### src/rtl/spi_slave_regs_pkg.sv
// Shared widths, SIZE encoding, FSM state codes and the size mask helper
// for the SPI register responder.
package spi_slave_regs_pkg;

  localparam int unsigned SPI_DWIDTH = 32;
  localparam int unsigned SPI_AWIDTH = 8;

  // Mask helper works on a wide word; callers truncate to their data width.
  localparam int unsigned MASK_W = 64;

  typedef enum logic [1:0] {
    SZ_BYTE = 2'b00,
    SZ_HALF = 2'b01,
    SZ_WORD = 2'b10,
    SZ_RSVD = 2'b11
  } spi_size_t;

  localparam logic [1:0] IDLE = 2'd0;
  localparam logic [1:0] CMD  = 2'd1;
  localparam logic [1:0] DATA = 2'd2;
  localparam logic [1:0] DONE = 2'd3;

  function automatic logic [MASK_W-1:0] size_mask(input spi_size_t sz);
    logic [MASK_W-1:0] m;
    m = '0;
    case (sz)
      SZ_BYTE: m = MASK_W'(64'h0000_0000_0000_00ff);
      SZ_HALF: m = MASK_W'(64'h0000_0000_0000_ffff);
      SZ_WORD: m = '1;
      default: m = '0;
    endcase
    return m;
  endfunction

endpackage

### src/rtl/spi_slave_regs_sync.sv
// Brings the asynchronous SPI pins into the clk domain and turns sclk/ss_n
// into single-cycle edge pulses.
module spi_slave_regs_sync (
  input  logic clk,
  input  logic rst,
  input  logic sclk,
  input  logic ss_n,
  input  logic mosi,
  output logic sclk_rise,
  output logic sclk_fall,
  output logic ss_rise,
  output logic ss_fall,
  output logic mosi_s
);

  logic [2:0] sclk_q;
  logic [2:0] ss_q;
  logic [1:0] mosi_q;

  // ss_n idles high, so its chain resets high to avoid a fake select edge.
  always_ff @(posedge clk or posedge rst) begin
    if (rst) begin
      sclk_q <= 3'b000;
      ss_q   <= 3'b111;
      mosi_q <= 2'b00;
    end else begin
      sclk_q <= {sclk_q[1:0], sclk};
      ss_q   <= {ss_q[1:0], ss_n};
      mosi_q <= {mosi_q[0], mosi};
    end
  end

  assign sclk_rise = sclk_q[1] & ~sclk_q[2];
  assign sclk_fall = ~sclk_q[1] & sclk_q[2];
  assign ss_rise   = ss_q[1] & ~ss_q[2];
  assign ss_fall   = ~ss_q[1] & ss_q[2];
  assign mosi_s    = mosi_q[1];

endmodule

### src/rtl/spi_slave_regs.sv
// SPI mode-0 responder: decodes {WR_EN, SIZE, ADDR, DATA} frames MSB first
// and writes or reads a local register bank.
module spi_slave_regs
  import spi_slave_regs_pkg::*;
#(
  parameter int unsigned DWIDTH = spi_slave_regs_pkg::SPI_DWIDTH,
  parameter int unsigned AWIDTH = spi_slave_regs_pkg::SPI_AWIDTH,
  parameter int unsigned NREGS  = 16
) (
  input  logic              clk,
  input  logic              rst,
  input  logic              sclk,
  input  logic              ss_n,
  input  logic              mosi,
  output logic              miso,
  output logic              miso_oe,
  output logic [DWIDTH-1:0] rd_data,
  output logic              rd_valid,
  output logic              wr_strobe,
  output logic              err
);

  localparam int unsigned CW   = 3 + AWIDTH;
  localparam int unsigned MAXW = (CW > DWIDTH) ? CW : DWIDTH;
  localparam int unsigned BW   = $clog2(MAXW);
  localparam int unsigned IW   = (NREGS > 1) ? $clog2(NREGS) : 1;

  localparam logic [BW-1:0] CMD_LAST  = BW'(CW - 1);
  localparam logic [BW-1:0] DATA_LAST = BW'(DWIDTH - 1);

  logic sclk_rise, sclk_fall, ss_rise, ss_fall, mosi_s;

  spi_slave_regs_sync u_sync (
    .clk       (clk),
    .rst       (rst),
    .sclk      (sclk),
    .ss_n      (ss_n),
    .mosi      (mosi),
    .sclk_rise (sclk_rise),
    .sclk_fall (sclk_fall),
    .ss_rise   (ss_rise),
    .ss_fall   (ss_fall),
    .mosi_s    (mosi_s)
  );

  logic [1:0]        state_q;
  logic [BW-1:0]     bit_cnt_q;
  logic [CW-2:0]     cmd_q;
  logic              wr_en_q;
  spi_size_t         size_q;
  logic [AWIDTH-1:0] addr_q;
  logic [DWIDTH-1:0] shreg_q;
  logic [DWIDTH-1:0] rd_word_q;
  logic              commit_q;
  logic              miso_q;
  logic [DWIDTH-1:0] rd_data_q;
  logic              rd_valid_q;
  logic              wr_strobe_q;
  logic              err_q;
  logic [DWIDTH-1:0] regs_q [NREGS];

  // Command decode uses the bit being sampled right now as the LSB.
  logic [CW-1:0]     cmd_word;
  logic              cmd_wr;
  spi_size_t         cmd_size;
  logic [AWIDTH-1:0] cmd_addr;
  logic              cmd_ok;
  logic [DWIDTH-1:0] load_word;

  assign cmd_word = {cmd_q, mosi_s};
  assign cmd_wr   = cmd_word[CW-1];
  assign cmd_size = spi_size_t'(cmd_word[AWIDTH+1:AWIDTH]);
  assign cmd_addr = cmd_word[AWIDTH-1:0];
  assign cmd_ok   = (32'(cmd_addr) < 32'(NREGS)) && (cmd_size != SZ_RSVD);

  always_comb begin
    load_word = '0;
    if (!cmd_wr && cmd_ok) begin
      load_word = regs_q[cmd_addr[IW-1:0]] & DWIDTH'(size_mask(cmd_size));
    end
  end

  logic              frame_ok;
  logic [IW-1:0]     wr_idx;
  logic [DWIDTH-1:0] cur_mask;
  logic [DWIDTH-1:0] merged;

  assign frame_ok = (32'(addr_q) < 32'(NREGS)) && (size_q != SZ_RSVD);
  assign wr_idx   = addr_q[IW-1:0];
  assign cur_mask = DWIDTH'(size_mask(size_q));
  assign merged   = (regs_q[wr_idx] & ~cur_mask) | (shreg_q & cur_mask);

  always_ff @(posedge clk or posedge rst) begin
    if (rst) begin
      state_q     <= IDLE;
      bit_cnt_q   <= '0;
      cmd_q       <= '0;
      wr_en_q     <= 1'b0;
      size_q      <= SZ_BYTE;
      addr_q      <= '0;
      shreg_q     <= '0;
      rd_word_q   <= '0;
      commit_q    <= 1'b0;
      miso_q      <= 1'b0;
      rd_data_q   <= '0;
      rd_valid_q  <= 1'b0;
      wr_strobe_q <= 1'b0;
      err_q       <= 1'b0;
    end else begin
      rd_valid_q  <= 1'b0;
      wr_strobe_q <= 1'b0;
      err_q       <= 1'b0;
      commit_q    <= 1'b0;

      // Commit runs independently of the FSM so a quick deselect cannot cut it.
      if (commit_q) begin
        err_q <= ~frame_ok;
        if (wr_en_q) begin
          wr_strobe_q <= frame_ok;
        end else begin
          rd_valid_q <= 1'b1;
          rd_data_q  <= rd_word_q;
        end
      end

      if (ss_rise) begin
        state_q <= IDLE;
        miso_q  <= 1'b0;
      end else begin
        case (state_q)
          IDLE: begin
            if (ss_fall) begin
              state_q   <= CMD;
              bit_cnt_q <= '0;
              miso_q    <= 1'b0;
            end
          end
          CMD: begin
            if (sclk_rise) begin
              cmd_q     <= cmd_word[CW-2:0];
              bit_cnt_q <= bit_cnt_q + 1'b1;
              if (bit_cnt_q == CMD_LAST) begin
                wr_en_q   <= cmd_wr;
                size_q    <= cmd_size;
                addr_q    <= cmd_addr;
                shreg_q   <= load_word;
                rd_word_q <= load_word;
                bit_cnt_q <= '0;
                state_q   <= DATA;
              end
            end
          end
          DATA: begin
            if (sclk_rise) begin
              shreg_q   <= {shreg_q[DWIDTH-2:0], mosi_s};
              bit_cnt_q <= bit_cnt_q + 1'b1;
              if (bit_cnt_q == DATA_LAST) begin
                state_q  <= DONE;
                commit_q <= 1'b1;
                miso_q   <= 1'b0;
              end
            end else if (sclk_fall && !wr_en_q) begin
              miso_q <= shreg_q[DWIDTH-1];
            end
          end
          default: ;
        endcase
      end
    end
  end

  always_ff @(posedge clk or posedge rst) begin
    if (rst) begin
      regs_q <= '{default: '0};
    end else if (commit_q && wr_en_q && frame_ok) begin
      regs_q[wr_idx] <= merged;
    end
  end

  assign miso      = miso_q;
  assign miso_oe   = (state_q != IDLE);
  assign rd_data   = rd_data_q;
  assign rd_valid  = rd_valid_q;
  assign wr_strobe = wr_strobe_q;
  assign err       = err_q;

endmodule
### config.mk
export PLATFORM = asap7
export DESIGN_NAME = spi_slave_regs
export DESIGN_NICKNAME = d
export VERILOG_FILES = /design/src/rtl/spi_slave_regs_pkg.sv /design/src/rtl/spi_slave_regs_sync.sv /design/src/rtl/spi_slave_regs.sv
export SDC_FILE = /design/constraint.sdc
export NUM_CORES = 2
export LEC_CHECK = 0
export ABC_AREA = 1
export BUFFER_PORTS_ARGS = -buffer_cell BUFx2_ASAP7_75t_R
export CAP_MARGIN = 20
export CORE_AREA = 1 1 40.5 40.7
export CORNER = BC
export CTS_CLUSTER_SIZE = 30
export DETAILED_ROUTE_END_ITERATION = 10
export DIE_AREA = 0 0 41.5 41.7
export PLACE_DENSITY = 0.66
export SETUP_SLACK_MARGIN = 10.0
export SLEW_MARGIN = 15
export SYNTH_ARGS = -nofsm -noshare
export SYNTH_HDL_FRONTEND = slang
export SYNTH_SLANG_ARGS = --single-unit
### constraint.sdc
# times in ps, capacitances in fF
create_clock -name clk -period 2340 [get_ports clk]
set_input_delay 702 -clock clk [delete_from_list [all_inputs] [get_ports clk]]
set_output_delay 702 -clock clk [all_outputs]
set_load 2 [all_outputs]
==> flow_summary.toml <==
[timing]
skew_ps = 8.408
hold_violations = 0
period_share_pct = 43.09
setup-violations-final = 0
tns_ps = 0
rsz0062_at_grt = "false"
report.final.slew_viol_count = 0
worstMarginPinSlew_ps = 310.5
fmax_mhz = 991.7
slew_headroom_pct = 2.960
fin_crit_ps = 1008

[cells_and_area]
fin_nets = 4920
final_area_sq_um = 652.7
diodes = 0
seqCellArea_sq_um = 246.0
fill_cells = 7431
multi_input_area_sq_um = 327.7
layout-drive-gt1-share_pct = 18.34
area_delta_synth_final_pct = 5.540

[worst_setup_path]
startpoint = "rst"
r2r_end = "regs_q[187]"
r2r_cells = 7
crit_type = "in2async"
cpPeakStageDelay_ps = 73
crit_top_cell = "BUFx6f"
worstPathRequired_ps = 2432
cp_cell_sequence = "BUFx2 > INVx6 > BUFx16f > BUFx6f > BUFx6f > BUFx3"
r2r-start = "addr_q[1]"
cp-start-kind = "input pin"
worstPathArrival_ps = 1100
crit_fanout = 107
slowest_stage = "BUFx3"
end_kind = "async pin"
rrSetupSlack_ps = 1725

[detailed_routing]
drt-total-wl_um = 17720
avgRoutedWirePerCell_um = 3.340
detail_route.iter0.violations = 893
viasPerCell = 8.366
detail-route-antenna-nets = 0
drc = 0
drt-pass1-iter-count = 4
vias = 44390

[run]
cap_violations = 0

[placement]
routabilityCongestion = 0.5645
place_area_sq_um = 636.2
dp_hpwl_um = 9319
io_buffers = 41

[synthesis]
synth_seq_cells = 649
synthMostInstantiatedCell = "AOI21x1"
synth_area_leaders = "DFFASRHQNx1 (40%), AOI21x1 (19%), AND2x2 (7.7%)"
avgSynthCellArea_sq_um = 0.1376
synth_top_area_share_pct = 39.78
async_reset_ff_share_pct = 100.0
synth-main-ff-cell = "DFFASRHQNx1"
synth_warnings = 1
netlist_instances = 4493
synth_top_area_cell = "DFFASRHQNx1"
seq_area_frac_synth_pct = 39.78
yosysUniqueCellTypes = 28
synth_common_cells = "AOI21x1 (987), DFFASRHQNx1 (649), AND2x2 (542)"
syn_area_sq_um = 618.5

[die]
die_h_um = 41.70
dieArea_sq_um = 1731
fp.dieW_um = 41.50
coreArea_sq_um = 1556
io_pins = 42
start_util_pct = 39.74
row_count = 146

[power_and_ir_drop]
seq_power_share_pct = 26.2
internal-power_uw = 547.2
power.leakage_nw = 327.6
p_clk_share_pct = 31.9
powerDensity_nw_per_um2 = 1548
power.switching_uw = 463.1
p_sw_share_pct = 45.82
comb_power_share_pct = 42.0
ir_worst_vdd_v = 0.0007767

[clock_network]
cts_root_buf = "BUFx8"
cts.path.max_buffers = 3
numCtsBuffers = 37
cts_tree = "done"
h-tree-depth = 2
insertion_delay_ps = 78
cts_setup_buffers = 0
cts_sinks = 649
cts_resized = 0
path_clk_slew_ps = 15
cts_hold_buffers = 0

[status]
status = "finished clean"

[global_routing]
grt_start_max_net_pins = 114
first_global_vias = 37690
gr-usage-all-layers_pct = 12.13
grt_pass1_wl_um = 25260
overflow = 0

[min_path]
hp-start = "u_sync.mosi_q[0]"
hold_path_class = "reg2reg"
min_to = "u_sync.mosi_q[1]"
hold_depth = 1
flip-flops by register name (all words and copies together) (netlist names), 2 cells and up:
| name | count |
|---|---|
| addr_q | 8 |
| bit_cnt_q | 5 |
| cmd_q | 10 |
| rd_data | 32 |
| rd_word_q | 32 |
| regs_q | 512 |
| shreg_q | 32 |
| size_q | 2 |
| state_q | 2 |
| u_sync.mosi_q | 2 |
| u_sync.sclk_q | 3 |
| u_sync.ss_q | 3 |
layout make-up:
type | instances | area share [%]
tap | 366 | 1.635
inverter | 323 | 2.249
timing repair buffer | 91 | 1.436
sequential | 649 | 37.69
clock buffer | 49 | 2.001
tie | 649 | 4.349
multi-input combinational | 3164 | 50.21
clock inverter | 15 | 0.4311
stage by stage:
step | hold slack, ps | setup WS [ps] | power (mW) | instances | util, %
floorplan | 30.83 | 794.3 | 0.6245 | 5141 | -
global placement | 31.06 | 1329 | 0.6826 | 5237 | 40.84
detailed placement | 31.40 | 1322 | 0.6844 | 5240 | 40.89
CTS | 31.09 | 1403 | 1.002 | 5304 | 41.91
global route | 32.70 | 1352 | 1.036 | 5306 | 41.95
finish | 30.72 | 1332 | 1.011 | 5306 | 41.95
worst max-delay path by stage:
| stage | endpoint | slack (ps) | cells past startpoint |
|---|---|---|---|
| final | regs_q[257] | 1332 | 6 |
| after floorplan | u_sync.ss_q[0] | 794 | 1 |
| after global routing | regs_q[161] | 1352 | 6 |
| after CTS | regs_q[417] | 1403 | 5 |
| after global placement | regs_q[282] | 1329 | 5 |
| after detailed placement | regs_q[33] | 1322 | 5 |
cells in the final DEF, fill, tap and decap left out, types with 11 or more instances in the layout:
cell type,synthesis,routed
BUFx2,233,45
OR2x2,124,124
BUFx6f,41,20
INVx1,299,294
BUFx3,66,26
OA21x2,22,22
AO21x1,193,193
OAI21x1,397,397
TIEHIx1,1,649
NOR2x1,199,195
INVx2,22,23
OAI22x1,97,97
AOI21x1,987,987
AND2x2,542,542
NAND2x2,18,20
DFFASRHQNx1,649,649
NAND3x1,36,36
NAND2x1,526,524
BUFx16f,0,35
AND3x1,11,11
kinds of logic (layout without fill, tap and decap cells):
kind of cell / after synthesis / after routing / share of synthesized area, %
other: 1 / 649 / 0.007072
xor gates and xnor gates: 2 / 2 / 0.05186
and+or+nand+nor: 1465 / 1465 / 21.38
buffers and inverters: 679 / 478 / 7.282
AOI/OAI and AO/OA: 1697 / 1697 / 31.50
DFF: 649 / 649 / 39.78
critical path: cells and delay by family:
| family | cells | cell delay, ps |
|---|---|---|
| buf+inv | 6 | 230 |
metal layers:
metal | GRT usage [%] | vias up | wire (um)
M2 | 28.95 | 25770 | 6133
M5 | 1.287 | 12 | 273
M4 | 3.927 | 220 | 2536
M6 | 0 | 0 | 12
M7 | 0 | - | 0
M3 | 25.02 | 3527 | 8768
M1 | - | 14860 | -
power by group through the flow:
stage          Clock (mW)  Combinational, mW  Sequential (mW)
2_1_floorplan           0              0.357            0.267
3_3_place_gp            0              0.412            0.271
3_5_place_dp            0              0.414            0.271
4_1_cts             0.323              0.414            0.265
5_1_grt             0.335              0.437            0.265
6_report            0.322              0.424            0.264
No activity file was read; power rests on OpenSTA's default activity.
